[src/rtl/imem_loader_pkg.sv]
// imem_loader shared types: FSM state encoding, header/lane geometry,
// memory-map constants and the header range check.
package imem_loader_pkg;

  localparam int PC_SIZE_DEF = 10;
  localparam int HDR_W       = 16;
  localparam int LANES       = 4;
  localparam int LANE_W      = 2;

  typedef enum logic [2:0] {
    S_IDLE,
    S_CLEAR,
    S_HDR_LO,
    S_HDR_HI,
    S_DATA,
    S_CHECK,
    S_DONE,
    S_ERROR
  } state_t;

  // Words the instruction memory holds for a given address width.
  function automatic logic [31:0] imem_words(
    input int unsigned pc_size
  );
    return 32'd1 << pc_size;
  endfunction

  // A header is usable when 1 <= n <= 2^pc_size.
  function automatic logic hdr_ok(
    input logic [HDR_W-1:0] n,
    input int unsigned      pc_size
  );
    logic [31:0] n_w;
    n_w = {16'd0, n};
    return (n != '0) && (n_w <= imem_words(pc_size));
  endfunction

endpackage

[src/rtl/imem_loader_if.sv]
// imem_loader bus: byte stream in, instruction-memory write side out.
// slave = loader side, master = host/memory side.
interface imem_loader_if #(
  parameter int PC_SIZE = 10
);
  logic               byte_valid;
  logic [7:0]         byte_data;
  logic               byte_ready;
  logic               rw;
  logic [PC_SIZE-1:0] PC_write;
  logic [31:0]        instruction_in;
  logic               reset_memory;

  modport slave (
    input  byte_valid,
    input  byte_data,
    output byte_ready,
    output rw,
    output PC_write,
    output instruction_in,
    output reset_memory
  );

  modport master (
    output byte_valid,
    output byte_data,
    input  byte_ready,
    input  rw,
    input  PC_write,
    input  instruction_in,
    input  reset_memory
  );
endinterface

[src/rtl/imem_loader_word_assembler.sv]
// word_assembler: packs little-endian payload bytes into 32-bit words
// and keeps a running XOR. Ports: clk, rst_n, clr, take, data -> word,
// word_done (4th byte being taken), xsum.
module word_assembler
  import imem_loader_pkg::*;
(
  input  logic        clk,
  input  logic        rst_n,
  input  logic        clr,
  input  logic        take,
  input  logic [7:0]  data,
  output logic [31:0] word,
  output logic        word_done,
  output logic [7:0]  xsum
);

  logic [LANE_W-1:0] lane;
  logic [23:0]       sh;

  // Only the three earlier bytes are stored; the top byte of the
  // word is the one on the bus in the completing cycle, so the
  // loader can register the full word without a stall.
  assign word      = {data, sh};
  assign word_done = take &&
                     (lane == LANE_W'(LANES - 1));

  always_ff @(posedge clk or negedge rst_n) begin
    if (!rst_n) begin
      lane <= '0;
      sh   <= '0;
      xsum <= '0;
    end else if (clr) begin
      lane <= '0;
      sh   <= '0;
      xsum <= '0;
    end else if (take) begin
      lane <= lane + 1'b1;
      sh   <= {data, sh[23:8]};
      xsum <= xsum ^ data;
    end
  end

endmodule

[src/rtl/imem_loader.sv]
// imem_loader: loads the instruction memory from a byte stream
// (len header, payload, XOR checksum) while holding the core in reset.
// Ports: clock, reset (async, low), start, bus (imem_loader_if.slave),
// core_reset, done, error.
module imem_loader
  import imem_loader_pkg::*;
#(
  parameter int PC_SIZE = PC_SIZE_DEF
) (
  input  logic         clock,
  input  logic         reset,
  input  logic         start,
  imem_loader_if.slave bus,
  output logic         core_reset,
  output logic         done,
  output logic         error
);

  state_t state;
  state_t state_n;

  logic               accept;
  logic               take;
  logic               clr;
  logic               word_done;
  logic               sum_ok;
  logic               last_word;
  logic [7:0]         hdr_lo;
  logic [7:0]         xsum;
  logic [31:0]        word;
  logic [HDR_W-1:0]   n_words;
  logic [HDR_W-1:0]   remain;
  logic [PC_SIZE-1:0] addr;

  logic               rw_q;
  logic [PC_SIZE-1:0] pc_q;
  logic [31:0]        instr_q;

  assign bus.byte_ready = (state == S_HDR_LO) ||
                          (state == S_HDR_HI) ||
                          (state == S_DATA)   ||
                          (state == S_CHECK);

  assign accept  = bus.byte_valid && bus.byte_ready;
  assign take    = accept && (state == S_DATA);
  assign clr     = (state == S_CLEAR);
  assign n_words = {bus.byte_data, hdr_lo};
  assign sum_ok  = (bus.byte_data == xsum);

  assign last_word = word_done &&
                     (remain == HDR_W'(1));

  word_assembler u_asm (
    .clk       (clock),
    .rst_n     (reset),
    .clr       (clr),
    .take      (take),
    .data      (bus.byte_data),
    .word      (word),
    .word_done (word_done),
    .xsum      (xsum)
  );

  always_ff @(posedge clock or negedge reset) begin
    if (!reset) begin
      state <= S_IDLE;
    end else begin
      state <= state_n;
    end
  end

  always_comb begin
    state_n = state;
    unique case (state)
      S_IDLE, S_DONE, S_ERROR: begin
        if (start) state_n = S_CLEAR;
      end
      S_CLEAR: begin
        state_n = S_HDR_LO;
      end
      S_HDR_LO: begin
        if (accept) state_n = S_HDR_HI;
      end
      S_HDR_HI: begin
        if (accept) begin
          if (hdr_ok(n_words, PC_SIZE))
            state_n = S_DATA;
          else
            state_n = S_ERROR;
        end
      end
      S_DATA: begin
        if (last_word) state_n = S_CHECK;
      end
      S_CHECK: begin
        if (accept) begin
          if (sum_ok) state_n = S_DONE;
          else        state_n = S_ERROR;
        end
      end
      default: state_n = S_IDLE;
    endcase
  end

  // Header low byte, word countdown and write address.
  always_ff @(posedge clock or negedge reset) begin
    if (!reset) begin
      hdr_lo <= '0;
      remain <= '0;
      addr   <= '0;
    end else begin
      if (clr) begin
        addr <= '0;
      end else if (word_done) begin
        addr <= addr + 1'b1;
      end
      if (accept && state == S_HDR_LO) begin
        hdr_lo <= bus.byte_data;
      end
      if (accept && state == S_HDR_HI) begin
        remain <= n_words;
      end else if (word_done) begin
        remain <= remain - 1'b1;
      end
    end
  end

  // Write port is its own register stage, so the last pulse
  // lands even while the FSM is already in CHECK.
  always_ff @(posedge clock or negedge reset) begin
    if (!reset) begin
      rw_q    <= 1'b0;
      pc_q    <= '0;
      instr_q <= '0;
    end else begin
      rw_q <= word_done;
      if (word_done) begin
        pc_q    <= addr;
        instr_q <= word;
      end
    end
  end

  assign bus.rw             = rw_q;
  assign bus.PC_write       = pc_q;
  assign bus.instruction_in = instr_q;
  assign bus.reset_memory   = clr;

  assign core_reset = (state != S_DONE);
  assign done       = (state == S_DONE);
  assign error      = (state == S_ERROR);

endmodule

[src/flat_wrapper.sv]
// flat-port wrapper written by rule: the top's interface ports become plain ports
module imem_loader_flat import imem_loader_pkg::*;
#(
  parameter int PC_SIZE = PC_SIZE_DEF
)
  (clock, reset, start, core_reset, done, error, bus_byte_valid, bus_byte_data, bus_byte_ready, bus_rw, bus_PC_write, bus_instruction_in, bus_reset_memory);
  imem_loader_if #(.PC_SIZE(PC_SIZE)) bus_i ();
  input  logic clock;
  input  logic reset;
  input  logic start;
  output logic core_reset;
  output logic done;
  output logic error;
  input wire logic [$bits(bus_i.byte_valid)-1:0] bus_byte_valid;
  input wire logic [$bits(bus_i.byte_data)-1:0] bus_byte_data;
  output wire logic [$bits(bus_i.byte_ready)-1:0] bus_byte_ready;
  output wire logic [$bits(bus_i.rw)-1:0] bus_rw;
  output wire logic [$bits(bus_i.PC_write)-1:0] bus_PC_write;
  output wire logic [$bits(bus_i.instruction_in)-1:0] bus_instruction_in;
  output wire logic [$bits(bus_i.reset_memory)-1:0] bus_reset_memory;
  assign bus_i.byte_valid = bus_byte_valid;
  assign bus_i.byte_data = bus_byte_data;
  assign bus_byte_ready = bus_i.byte_ready;
  assign bus_rw = bus_i.rw;
  assign bus_PC_write = bus_i.PC_write;
  assign bus_instruction_in = bus_i.instruction_in;
  assign bus_reset_memory = bus_i.reset_memory;
  imem_loader #(.PC_SIZE(PC_SIZE)) u_core (.clock(clock), .reset(reset), .start(start), .bus(bus_i), .core_reset(core_reset), .done(done), .error(error));
endmodule
[config.mk]
export PLATFORM = ihp-sg13g2
export DESIGN_NAME = imem_loader_flat
export DESIGN_NICKNAME = d
export VERILOG_FILES = /design/src/rtl/imem_loader_pkg.sv /design/src/rtl/imem_loader_if.sv /design/src/rtl/imem_loader_word_assembler.sv /design/src/rtl/imem_loader.sv /design/src/flat_wrapper.sv
export SDC_FILE = /design/constraint.sdc
export NUM_CORES = 1
export LEC_CHECK = 0
export ABC_CLOCK_PERIOD_IN_PS = 2700
export BUFFER_PORTS_ARGS = -buffer_cell sg13g2_buf_2
export CORE_ASPECT_RATIO = 0.5
export CORE_UTILIZATION = 62
export DETAILED_ROUTE_END_ITERATION = 7
export PLACE_DENSITY = 0.95
export SYNTH_ARGS = -nofsm -noshare
export SYNTH_HDL_FRONTEND = slang
export SYNTH_HIERARCHICAL = 1
export SYNTH_SLANG_ARGS = --single-unit
[constraint.sdc]
create_clock -name clock -period 2.7 [get_ports clock]
set_input_delay 0.54 -clock clock [delete_from_list [all_inputs] [get_ports clock]]
set_output_delay 0.54 -clock clock [all_outputs]
set_load 0.01 [all_outputs]
# [After elaboration in Yosys (flattened, before gate mapping)]
# Index checks and enable logic that the tools add are counted.
[totals] ff_bits=114 inputBits=12 wordCells=66
[op_classes] addsub=3 order_cmp=1 eq_ne=16 mux=18 bitwise_logic=1 reduce_logical=17
[op_table] op="24-bit two-way mux" n=2
[op_table] op="16-bit two-way mux" n=2
[op_table] op="10-bit two-way mux" n=2
[op_table] op="3-bit one-hot mux with 6 select lines" n=1
[op_table] op="16-bit by 1-bit == test with 1-bit output, second input constant" n=1
[op_table] op="16-bit by 11-bit less-or-equal comparator with 1-bit output, second input constant" n=1
[op_table] op="8-bit two-way mux" n=2
[op_table] op="16-bit nonzero test" n=1
[op_table] op="16-bit by 1-bit subtractor with 16-bit output, second input constant" n=1
[op_table] op="3-bit two-way mux" n=5
[op_table] op="3-bit == test, second input constant" n=4
[op_table] op="10-bit by 1-bit adder with 10-bit output, second input constant" n=1
[op_table] op="8-bit == test" n=1
[op_table] op="2-bit by 1-bit inequality test with 1-bit output, second input constant" n=4
[op_table] op="8-bit bitwise XOR" n=1
[op_table] op="1-bit logical AND" n=7
[op_table] op="3-bit by 2-bit == test with 1-bit output, second input constant" n=2
[op_table] op="2-bit two-way mux" n=3
[op_table] op="2-bit nonzero test" n=3
[op_table] op="5-bit AND reduction" n=1
[op_table] op="3-bit by 1-bit == test with 1-bit output, second input constant" n=1
[op_table] op="3-bit logical NOT" n=1
[op_table] op="1-bit logical OR" n=3
[op_table] op="3-bit inequality test, second input constant" n=1
[op_table] op="5 further kinds" n=5

# [Longest topological paths before layout]
# Gate-level depths: netlist (run 1).
[depth] depth_word=10 depth_mapped=12 mapped_depth_nobuf=9

# [Cells and area by module]
# The synthesis (run 1) kept the hierarchy.
[modules_own_cells] mod="imem_loader" n_inst=1 cells_each=300 area_each_um2=6515.5 seq_area_each_um2=3919.1
[modules_own_cells] mod="word_assembler" n_inst=1 cells_each=156 area_each_um2=2935.7 seq_area_each_um2=1665.6

# [Worst setup path after synthesis (run 1)]
# No wires, ideal clock.
[synth_path] path_kind="input port to flip-flop" startpoint="input bus_byte_valid" endpoint="register u_core.addr[9]" setup_time_ns=0.121 arrival_time_ns=1.834 setup_slack_ns=0.745 path_stages=10 path_cell_list="inv_1 > nor3_1 > buf_8 > buf_2 > and3_1 > nand4_1 > nor3_1 > nand4_1 > xor2_1 > nor2_1"
[synth_via] elab_chain_len=4
[synth_lines] element="from (decl)" line="flat_wrapper.sv:14" text="input wire logic [$bits(bus_i.byte_valid)-1:0] bus_byte_valid;"
[synth_lines] element="1-bit logical AND" line="imem_loader.sv:44" text="assign accept = bus.byte_valid && bus.byte_ready;"
[synth_lines] element="1-bit logical AND" line="imem_loader.sv:45" text="assign take = accept && (state == S_DATA);"
[synth_lines] element="net u_core.take" line="imem_loader.sv:23" text="logic take;"
[synth_lines] element="1-bit logical AND" line="imem_loader_word_assembler.sv:24" text="assign word_done = take &&"
[synth_lines] element="net u_core.word_done" line="imem_loader.sv:25" text="logic word_done;"
[synth_lines] element="2-bit nonzero test (no line)"
[synth_lines] element="to (signal assigned)" line="imem_loader.sv:115" text="addr <= addr + 1'b1;"
[synth_lines] element="to (decl)" line="imem_loader.sv:33" text="logic [PC_SIZE-1:0] addr;"
# The timed path passes the listed nets, and every way through them passes these cells.
# A chain may end at the register's enable or synchronous reset.

# [Final worst setup path (run 1)]
[layout_path] startpoint="register u_core.state[1]" endpoint="register u_core.instr_q[11], in the netlist u_core/bus.instruction_in[11]"
[layout_via] elab_chain_len=7 word_cells_on_any_way=10
[layout_lines] element="from (decl)" line="imem_loader.sv:19" text="state_t state;"
[layout_lines] element="from (signal assigned)" line="imem_loader.sv:68" text="state <= state_n;"
[layout_lines] element="3-bit by 2-bit == test with 1-bit output (on tied branches)" line="imem_loader.sv:39, imem_loader.sv:40"
[layout_lines] element="1-bit logical OR" line="imem_loader.sv:39" text="assign bus.byte_ready = (state == S_HDR_LO) ||"
[layout_lines] element="1-bit logical OR" line="imem_loader.sv:40" text="(state == S_HDR_HI) ||"
[layout_lines] element="1-bit logical OR" line="imem_loader.sv:41" text="(state == S_DATA) ||"
[layout_lines] element="1-bit logical AND" line="imem_loader.sv:44"
[layout_lines] element="1-bit logical AND *" line="imem_loader.sv:45"
[layout_lines] element="net u_core.take" line="imem_loader.sv:23"
[layout_lines] element="1-bit logical AND *" line="imem_loader_word_assembler.sv:24"
[layout_lines] element="net u_core.word_done" line="imem_loader.sv:25"
[layout_lines] element="to (signal assigned)" line="imem_loader.sv:139" text="instr_q <= word;"
[layout_lines] element="to (decl)" line="imem_loader.sv:37" text="logic [31:0] instr_q;"
# The timed path passes the listed nets; every way through them passes the cells marked *.

==> impl_metrics.csv, run 1 <==
group,metric,value,unit
status,status,"complete, but fails checks",
status,violations,"fanout limit",
clock_network,holdBufCountCts,0,
clock_network,insertion_delay,370,ps
synthesis,yosys_warnings,5,
worst_hold_path,hp-class,"reg -> reg",
global_route,grt_overflow,0,
global_route,antenna_found_initial,0,
power,p_leak,305,nW
global_route,grt_pass1_wl,32500,um
synthesis,synthTopCellsByCount,"114 x dfrbpq_1, 59 x mux2_1, 43 x nand2_1",
synthesis,synth.area.top_cells,"dfrbpq_1 59%, mux2_1 11%, nand2_1 3.3%, xnor2_1 3.2%, a21oi_1 2.8%",
sta,fmax,477,MHz
floorplan,rows,22,
layout,drive_gt1_share,20.0,%
synthesis,syn_area_per_cell,20.7,um^2
synthesis,synth_top_area_cell,"dfrbpq_1",
clock_network,cts_buffers,49,
placement,gp_congestion,0.469,
setup_path,cp-start-kind,"flip-flop",
power,powerDensity,508,nW/um^2
sta,period_minus_slack,2100,ps
power,ir_drop,0.00698,V
global_route,grt_use_total,11.4,%
routing,ant_nets,0,
placement,portBuffers,59,
sta,drv_fanout,1,
synthesis,syn_area,9450,um^2
routing,vias_per_cell,7.16,
setup_path,ff2ff_path_depth,9,
synthesis,synth_top_area_share,59.1,%
routing,drtIter0Drc,398,
placement,post-dp-hpwl,11300,um
layout,nets,596,
setup_path,cp.required,2940,ps
clock_network,clk_path_buf_depth,3,
floorplan,tapCellCount,0,
synthesis,yosysMostFrequentCell,"dfrbpq_1",
routing,wl_per_cell,35.6,um
floorplan,die-area,25600,um^2
sta,hold_viol_final,0,
floorplan,initial_core_util,65.2,%
clock_network,cts.sinks,114,
setup_path,arrival,2340,ps
synthesis,yosys_most_used_dff,"dfrbpq_1",
synthesis,synth_nets,468,
clock_network,h-tree-depth,5,
sta,fin_skew,8.03,ps
routing,drt-total-wl,21200,um
sta,slew_headroom,87.3,%
layout,layout.cells.non_filler,596,
routing,vias,4266,
sta,setup_viol,0,
setup_path,crit_path_max_fanout,8,
synthesis,ys_seq_elements,114,
sta,finalCritPeriodShare,77.6,%
layout,n_antenna_cell,0,
synthesis,synth_cells,456,
clock_network,path_clk_slew,20,ps
global_route,grt_pass1_vias,4296,
sta,worst_slew_pin_slew,318,ps
floorplan,dieHeight,122,um
setup_path,critical_path_class,"reg -> reg",
clock_network,cts_root_buffer,"buf_8",
clock_network,postCtsSetupBuffers,0,
routing,first_pass_iters,5,
clock_network,cts_resized,0,
sta,report.final.slew_viol_count,0,
floorplan,fp.dieW,210,um
setup_path,end_kind,"flip-flop",
run,max-cap-violations,0,
global_route,grt_max_degree,17,
floorplan,io_pins,60,
worst_hold_path,min_path_cells,2,
layout,synthToLayoutAreaGrowth,22.2,%
placement,dp.cells,533,
synthesis,ys_seq_area_share,59.1,%
routing,drc,0,
clock_network,cts_tree,"done",
sta,rsz0062_at_grt,"no",
sta,setup_tns,0,ps
synthesis,synth.distinct_cells,33,
floorplan,core,14500,um^2
==> kinds of logic after synthesis <==
kind of cell | share of synthesized area, %
simple gates | 14.8
flops | 59.1
mux | 11.3
compound gates | 5.14
buf+inv | 4.40
xor+xnor | 5.22
==> sequential cells by signal, summed over array words and instances, names as in the netlist <==
name / cells
u_core/hdr_lo: 8
u_core/bus.instruction_in: 32
u_core/addr: 10
u_core/bus.PC_write: 10
u_core/u_asm/sh: 24
u_core/u_asm/xsum: 8
u_core/remain: 16
u_core/state: 3
u_core/u_asm/lane: 2
u_core/bus.rw: 1
==> placed cells by master (no fill, tap or decap) <==
master,count
nand4_1,5
nor3_2,1
nand3_1,3
or2_1,2
nor3_1,6
nand2b_2,1
nor4_2,1
nand2_2,8
buf_16,16
a21o_1,1
or4_1,3
nor2_1,28
nand2_1,43
or3_1,1
and3_1,1
xor2_1,13
o21ai_1,22
mux2_1,59
buf_1,49
nor4_1,7
nor2b_1,12
a21oi_1,29
and2_1,3
nand2b_1,27
xnor2_1,21
inv_1,22
nand3b_1,4
a22oi_1,1
and4_1,1
buf_2,59
buf_8,33
dfrbpq_1,114
==> worst max-delay path, stage by stage, from the launching register on <==
cell	delay, ps
dfrbpq_1	170
inv_1	100
nand2_1	140
nor3_1	120
buf_1	170
and3_1	300
buf_1	250
buf_1	260
buf_1	260
mux2_1	220
==> worst paths after layout <==
| kind | from | to | slack (ps) |
|---|---|---|---|
| setup reg to reg | u_core/state[1] | u_core/bus.instruction_in[11] | 600 |
| setup / recovery | u_core/state[1] | u_core/bus.instruction_in[11] | 600 |
| min in group asynchronous | reset | u_core/bus.instruction_in[25] | 420 |
| hold / removal | u_core/hdr_lo[5] | u_core/remain[5] | 290 |
| max in group asynchronous | reset | u_core/bus.instruction_in[1] | 1460 |
| hold reg to reg | u_core/hdr_lo[5] | u_core/remain[5] | 290 |
==> report_power, final <==
| part | switching [mW] | internal [mW] |
|---|---|---|
| Clock | 0.728 | 1.77 |
| Combinational | 0.343 | 0.250 |
| Sequential | 0.150 | 2.63 |
| Total | 1.22 | 4.65 |
==> layer usage <==
metal,wire length [um],up-vias,GRT usage [%]
Metal1,-,1898,-
Metal5,29,-,0
Metal2,10500,2092,31.1
Metal4,2090,2,1.43
Metal3,8590,274,15.6
==> layout make-up <==
type	count	area [um^2]
clock inverters	14	76.2
multi-input cells	303	3450
inverters	8	43.5
clock buffers	49	1500
flip-flops and latches	114	5580
repair buffers	108	891
fillers	419	2940
==> stage by stage <==
stage / power [mW] / setup WS [ps] / hold slack, ps / util (%) / area [um^2]
finish: 5.87 / 604 / 291 / 79.7 / 11600
global route: 6.03 / 446 / 308 / 79.7 / 11600
CTS: 5.85 / 666 / 288 / 79.7 / 11600
detailed placement: 3.31 / 460 / 286 / 68.8 / 9970
global placement: 3.28 / 585 / 283 / 68.8 / 9970
floorplan: 3.16 / 745 / 272 / - / 9450
(Power assumes the default switching activity.)
==> run 2: changes to the inputs <==
--- a/config.mk
+++ b/config.mk
@@ -5,12 +5,12 @@
 export SDC_FILE = /design/constraint.sdc
 export NUM_CORES = 1
 export LEC_CHECK = 0
-export ABC_CLOCK_PERIOD_IN_PS = 2700
+export ABC_CLOCK_PERIOD_IN_PS = 2200
 export BUFFER_PORTS_ARGS = -buffer_cell sg13g2_buf_2
 export CORE_ASPECT_RATIO = 0.5
-export CORE_UTILIZATION = 62
+export CORE_UTILIZATION = 58
 export DETAILED_ROUTE_END_ITERATION = 7
-export PLACE_DENSITY = 0.95
+export PLACE_DENSITY = 0.9
 export SYNTH_ARGS = -nofsm -noshare
 export SYNTH_HDL_FRONTEND = slang
 export SYNTH_HIERARCHICAL = 1
==> constraint.sdc (replaced) <==
create_clock -name clock -period 2.2 [get_ports clock]
set_input_delay 0.44 -clock clock [delete_from_list [all_inputs] [get_ports clock]]
set_output_delay 0.44 -clock clock [all_outputs]
set_load 0.01 [all_outputs]
==> run 2 against run 1 <==
The flow still finishes with violations (fanout limit). Sequential power increased by 23%. Via count decreased by 8.3%. Maximum frequency increased by 14%. Count of clock-buffer cells in the layout unchanged. First-iteration DRC count decreased by 45%. Non-clock buffer count increased by 3. Worst setup slack got worse by 250 ps. Die area increased by 5.3%. Power increased by 22%. Combinational power increased by 18%. Critical path type unchanged. Highest routed layer unchanged.
==> impl_metrics.csv, run 2 (synthesis results as in run 1) <==
group,metric,value,unit
placement,portBuffers,59,
sta,rsz0062_at_grt,"no",
layout,multi_input_area,3450,um^2
setup_path,cp-start-kind,"flip-flop",
floorplan,die-area,27000,um^2
clock_network,h-tree-depth,5,
floorplan,core,15600,um^2
routing,ant_nets,0,
global_route,grt_max_degree,17,
routing,drtIter0Drc,217,
layout,n_antenna_cell,0,
sta,report.final.slew_viol_count,0,
layout,regArea,5580,um^2
routing,first_pass_iters,4,
setup_path,end_kind,"flip-flop",
layout,layout.cells.non_filler,599,
layout,final_cell_mix,"114 x dfrbpq_1, 62 x buf_2, 59 x mux2_1",
placement,post-dp-hpwl,11600,um
setup_path,cp.required,2430,ps
run,max-cap-violations,0,
clock_network,insertion_delay,370,ps
status,status,"complete, but fails checks",
sta,period_minus_slack,1840,ps
setup_path,crit_path_max_fanout,7,
setup_path,critical_path_class,"reg -> reg",
layout,drive_gt1_share,20.4,%
placement,dp.cells,536,
placement,gp_congestion,0.460,
setup_path,slowest_delay,300,ps
floorplan,fp.dieW,216,um
clock_network,postCtsSetupBuffers,0,
global_route,grt_overflow,0,
floorplan,tapCellCount,0,
sta,finalCritPeriodShare,83.8,%
global_route,grt_use_total,9.40,%
sta,drv_fanout,1,
sta,fmax,542,MHz
floorplan,rows,23,
sta,worst_slew_pin_slew,316,ps
clock_network,holdBufCountCts,0,
layout,synthToLayoutAreaGrowth,22.5,%
layout,final_common_cell,"dfrbpq_1",
setup_path,crit_chain,"inv_1 -> nand2_1 -> nor3_1 -> and3_1 -> nand4_1 -> nor3_1 -> nand4_1 -> xor2_1 -> nor2_1",
routing,drc,0,
routing,wl_per_cell,30.6,um
routing,vias,3914,
clock_network,path_clk_slew,30,ps
sta,setup_viol,0,
global_route,grt_pass1_vias,3998,
setup_path,crit_slowest_cell,"nor3_1",
clock_network,cts_resized,0,
floorplan,io_pins,60,
floorplan,dieHeight,125,um
clock_network,cts_tree,"done",
clock_network,cts.sinks,114,
layout,largest_register_ffs,32,
worst_hold_path,min_path_cells,3,
worst_hold_path,hp-class,"in -> reg",
sta,fin_skew,22.3,ps
power,powerDensity,618,nW/um^2
clock_network,clk_path_buf_depth,3,
clock_network,cts_root_buffer,"buf_8",
global_route,grt_pass1_wl,28700,um
layout,final.fill_count,571,
floorplan,initial_core_util,60.4,%
setup_path,ff2ff_path_depth,9,
routing,drt-total-wl,18300,um
routing,vias_per_cell,6.53,
status,violations,"fanout limit",
power,p_leak,363,nW
sta,hold_viol_final,0,
sta,setup_tns,0,ps
sta,slew_headroom,87.4,%
layout,nets,599,
setup_path,arrival,2080,ps
clock_network,cts_buffers,49,
global_route,antenna_found_initial,0,
power,ir_drop,0.00473,V
-- run 2: worst paths after layout --
kind / slack, ps / to / from
max in group asynchronous: 1240 / u_core/bus.PC_write[9] / reset
min: 300 / u_core/remain[13] / bus_byte_data[5]
min in group asynchronous: 340 / u_core/remain[3] / reset
max reg2reg: 360 / u_core/addr[9] / u_core/state[1]
min reg2reg: 300 / u_core/remain[1] / u_core/hdr_lo[1]
max: 360 / u_core/addr[9] / u_core/state[1]
-- run 2: layout make-up --
type	count	area share, %
Sequential cell	114	48.2
Multi-Input combinational cell	303	29.8
Clock buffer	49	13.0
Timing Repair Buffer	111	7.93
Clock inverter	14	0.658
Inverter	8	0.376
-- run 2: report_power, final --
group	switching, mW	internal [mW]	total [mW]
Combinational	0.389	0.310	0.700
Clock	0.871	2.17	3.04
Sequential	0.181	3.23	3.41
-- run 2: metal layers --
layer | track usage [%] | wire length [um]
Metal2 | 23.9 | 9600
Metal3 | 14.5 | 7810
Metal4 | 0.197 | 896
Metal5 | 0 | 4
-- run 2: worst max-delay path: cells and delay by family (launching register included) --
family,cells,cell delay (ps)
XOR/XNOR,1,130
buffers and inverters,1,90
AND/OR/NAND/NOR,7,1310
flip-flops,1,170
-- run 2: metrics by stage --
| stage | instance area (um^2) | hold WS, ps | setup slack (ps) | utilization (%) | power (mW) |
|---|---|---|---|---|---|
| 2_1_floorplan | 9450 | 272 | 345 | - | 3.88 |
| 3_3_place_gp | 10000 | 282 | 352 | 63.9 | 4.04 |
| 3_5_place_dp | 10000 | 285 | 247 | 63.9 | 4.08 |
| 4_1_cts | 11600 | 293 | 398 | 74.0 | 7.14 |
| 5_1_grt | 11600 | 264 | 200 | 74.0 | 7.38 |
| 6_report | 11600 | 296 | 355 | 74.0 | 7.15 |
==> run 3: changes to the inputs <==
--- a/config.mk
+++ b/config.mk
@@ -5,12 +5,12 @@
 export SDC_FILE = /design/constraint.sdc
 export NUM_CORES = 1
 export LEC_CHECK = 0
-export ABC_CLOCK_PERIOD_IN_PS = 2200
+export ABC_CLOCK_PERIOD_IN_PS = 1500
 export BUFFER_PORTS_ARGS = -buffer_cell sg13g2_buf_2
 export CORE_ASPECT_RATIO = 0.5
-export CORE_UTILIZATION = 58
+export CORE_UTILIZATION = 52
 export DETAILED_ROUTE_END_ITERATION = 7
-export PLACE_DENSITY = 0.9
+export PLACE_DENSITY = 0.85
 export SYNTH_ARGS = -nofsm -noshare
 export SYNTH_HDL_FRONTEND = slang
 export SYNTH_HIERARCHICAL = 1
==> constraint.sdc (replaced) <==
create_clock -name clock -period 1.5 [get_ports clock]
set_input_delay 0.3 -clock clock [delete_from_list [all_inputs] [get_ports clock]]
set_output_delay 0.3 -clock clock [all_outputs]
set_load 0.01 [all_outputs]
==> run 3 against run 2 <==
The run ends with fanout limit, setup timing unresolved. Cell area rose by 2.3%. Maximum frequency rose by 21%. Worst setup slack got worse by 370 ps. Power rose by 48%. Combinational power rose by 53%. Clock power rose by 47%. Highest routed layer unchanged.
==> impl_metrics.csv, run 3 (synthesis results as in run 1) <==
group,metric,value,unit
routing,vias,4109,
global_route,grt_overflow,0,
setup_path,crit_path_max_fanout,4,
routing,route.metal4.wl,1040,um
power,p_total,10.6,mW
power,p_switching,2.14,mW
sta,hold_ws,156,ps
setup_path,critPathCapture,"u_core/addr[9]",
clock_network,clk_path_buf_depth,3,
power,internal_power,8.41,mW
placement,post-dp-hpwl,11700,um
worst_hold_path,hp-class,"in -> reg",
clock_network,cts_tree,"done",
setup_path,ff2ff_path_depth,10,
sta,setup_slack,-19.1,ps
floorplan,initial_core_util,54.8,%
sta,report.final.slew_viol_count,0,
placement,placed_cell_area,10200,um^2
global_route,grt_pass1_vias,4100,
power,powerDensity,891,nW/um^2
clock_network,cts_buffers,49,
status,status,"complete, but fails checks",
setup_path,crit_start,"u_core/state[1]",
routing,metal2_length,11000,um
layout,design_area,11800,um^2
run,max-cap-violations,0,
placement,portBuffers,59,
power,pwr-share-comb,10.1,%
setup_path,reg2reg_slack,-20,ps
sta,hold_viol_final,0,
sta,setup_viol,2,
power,pwr-share-clk,42.4,%
global_route,grt_use_total,8.54,%
clock_network,cts_root_buffer,"buf_8",
routing,drtIter0Drc,359,
sta,drv_fanout,1,
layout,nets,622,
setup_path,reg2reg_from,"u_core/state[1]",
floorplan,die-area,29400,um^2
routing,drt-total-wl,19800,um
setup_path,cp.required,1740,ps
sta,rsz0062_at_grt,"yes",
sta,fmax,658,MHz
layout,largest_register_ffs,32,
layout,final_common_cell,"dfrbpq_1",
sta,slew_headroom,88.0,%
sta,worst_slew_pin_slew,301,ps
setup_path,worstReg2RegEnd,"u_core/addr[9]",
setup_path,cp-start-kind,"flip-flop",
placement,gp_congestion,0.452,
clock_network,holdBufCountCts,0,
setup_path,critical_path_class,"reg -> reg",
floorplan,tapCellCount,0,
power,seq_power_share,47.5,%
routing,ant_nets,0,
routing,first_pass_iters,4,
floorplan,rows,24,
sta,fin_skew,5.45,ps
setup_path,arrival,1760,ps
routing,route.metal3.wl,7730,um
floorplan,io_pins,60,
floorplan,fp.dieW,226,um
global_route,grt_max_degree,17,
power,p_leak,449,nW
sta,period_minus_slack,1520,ps
clock_network,h-tree-depth,5,
floorplan,dieHeight,130,um
routing,wl_per_cell,31.9,um
routing,drc,0,
clock_network,path_clk_slew,20,ps
floorplan,core,17200,um^2
setup_path,end_kind,"flip-flop",
status,violations,"fanout limit, setup timing",
layout,n_antenna_cell,0,
layout,drive_gt1_share,23.0,%
routing,vias_per_cell,6.61,
sta,finalCritPeriodShare,101,%
power,ir_drop,0.00936,V
clock_network,insertion_delay,370,ps
clock_network,cts.sinks,114,
power,p_sw_share,20.3,%
layout,fin_util,68.7,%
global_route,grt_pass1_wl,29000,um
layout,synthToLayoutAreaGrowth,25.3,%
placement,dp_slack,-17.4,ps
global_route,antenna_found_initial,0,
layout,final_cell_mix,"113 x dfrbpq_1, 72 x buf_2, 60 x buf_1",
-- run 3: cell count changes in the layout (fill, tap and decap cells not counted), sizes merged --
cell,before,now
buf,160,183
-- run 3: what timing repair did --
item / CTS / global route
setup buffers: 0 / 10
endpoints found under the setup margin: 1 / 52
hold endpoints to repair: 0 / 0
pin swaps: 0 / 7
gates resized for setup: 1 / 8
-- run 3: worst min path at each step --
stage	end	slack [ps]	cells after the start	startpoint
CTS	u_core/remain[13]	140	3	bus_byte_data[5]
finish	u_core/remain[13]	160	3	bus_byte_data[5]
floorplan	u_core/remain[6]	270	2	u_core/hdr_lo[6]
global route	u_core/remain[13]	140	3	bus_byte_data[5]
detailed placement	u_core/u_asm/sh[15]	290	2	u_core/u_asm/sh[23]
global placement	u_core/bus.PC_write[0]	280	2	u_core/bus.PC_write[0]
-- run 3: power groups by stage --
stage	Sequential, mW	Clock (mW)	Combinational (mW)
3_3_place_gp	5.01	0	0.941
4_1_cts	5.01	4.46	1.02
5_1_grt	5.06	4.67	1.17
2_1_floorplan	4.94	0	0.793
3_5_place_dp	5.03	0	0.980
6_report	5.02	4.47	1.07
-- run 3: critical path, stage by stage (launching register included) --
cell	delay, ps
dfrbpq_2	210
inv_8	30
nand2_2	60
nor3_2	110
and3_2	210
nand4_1	110
buf_2	110
nor3_2	160
nand4_1	170
xor2_1	140
nor2_1	80
-- run 3: area by class of cell --
class                   count  area, um^2
flip-flops and latches    114        5590
fillers                   675        5410
multi-input cells         303        3490
clock buffers              49        1500
repair buffers            134        1130
clock inverters            14        76.2
inverters                   8        56.2
-- run 3: metal layers --
metal / vias up / part of all wire [%] / track usage [%]
Metal2: 1967 / 56 / 22.5
Metal4: 4 / 5.2 / 0.0747
Metal3: 184 / 39 / 12.7
Metal5: - / 0.15 / 0
Metal1: 1954 / - / -
-- run 3: stage by stage --
step	instances	TNS [ps]
2_1_floorplan	456	-9.27
3_3_place_gp	549	0
3_5_place_dp	549	-42.1
4_1_cts	612	0
5_1_grt	622	-1080
6_report	622	-33.0
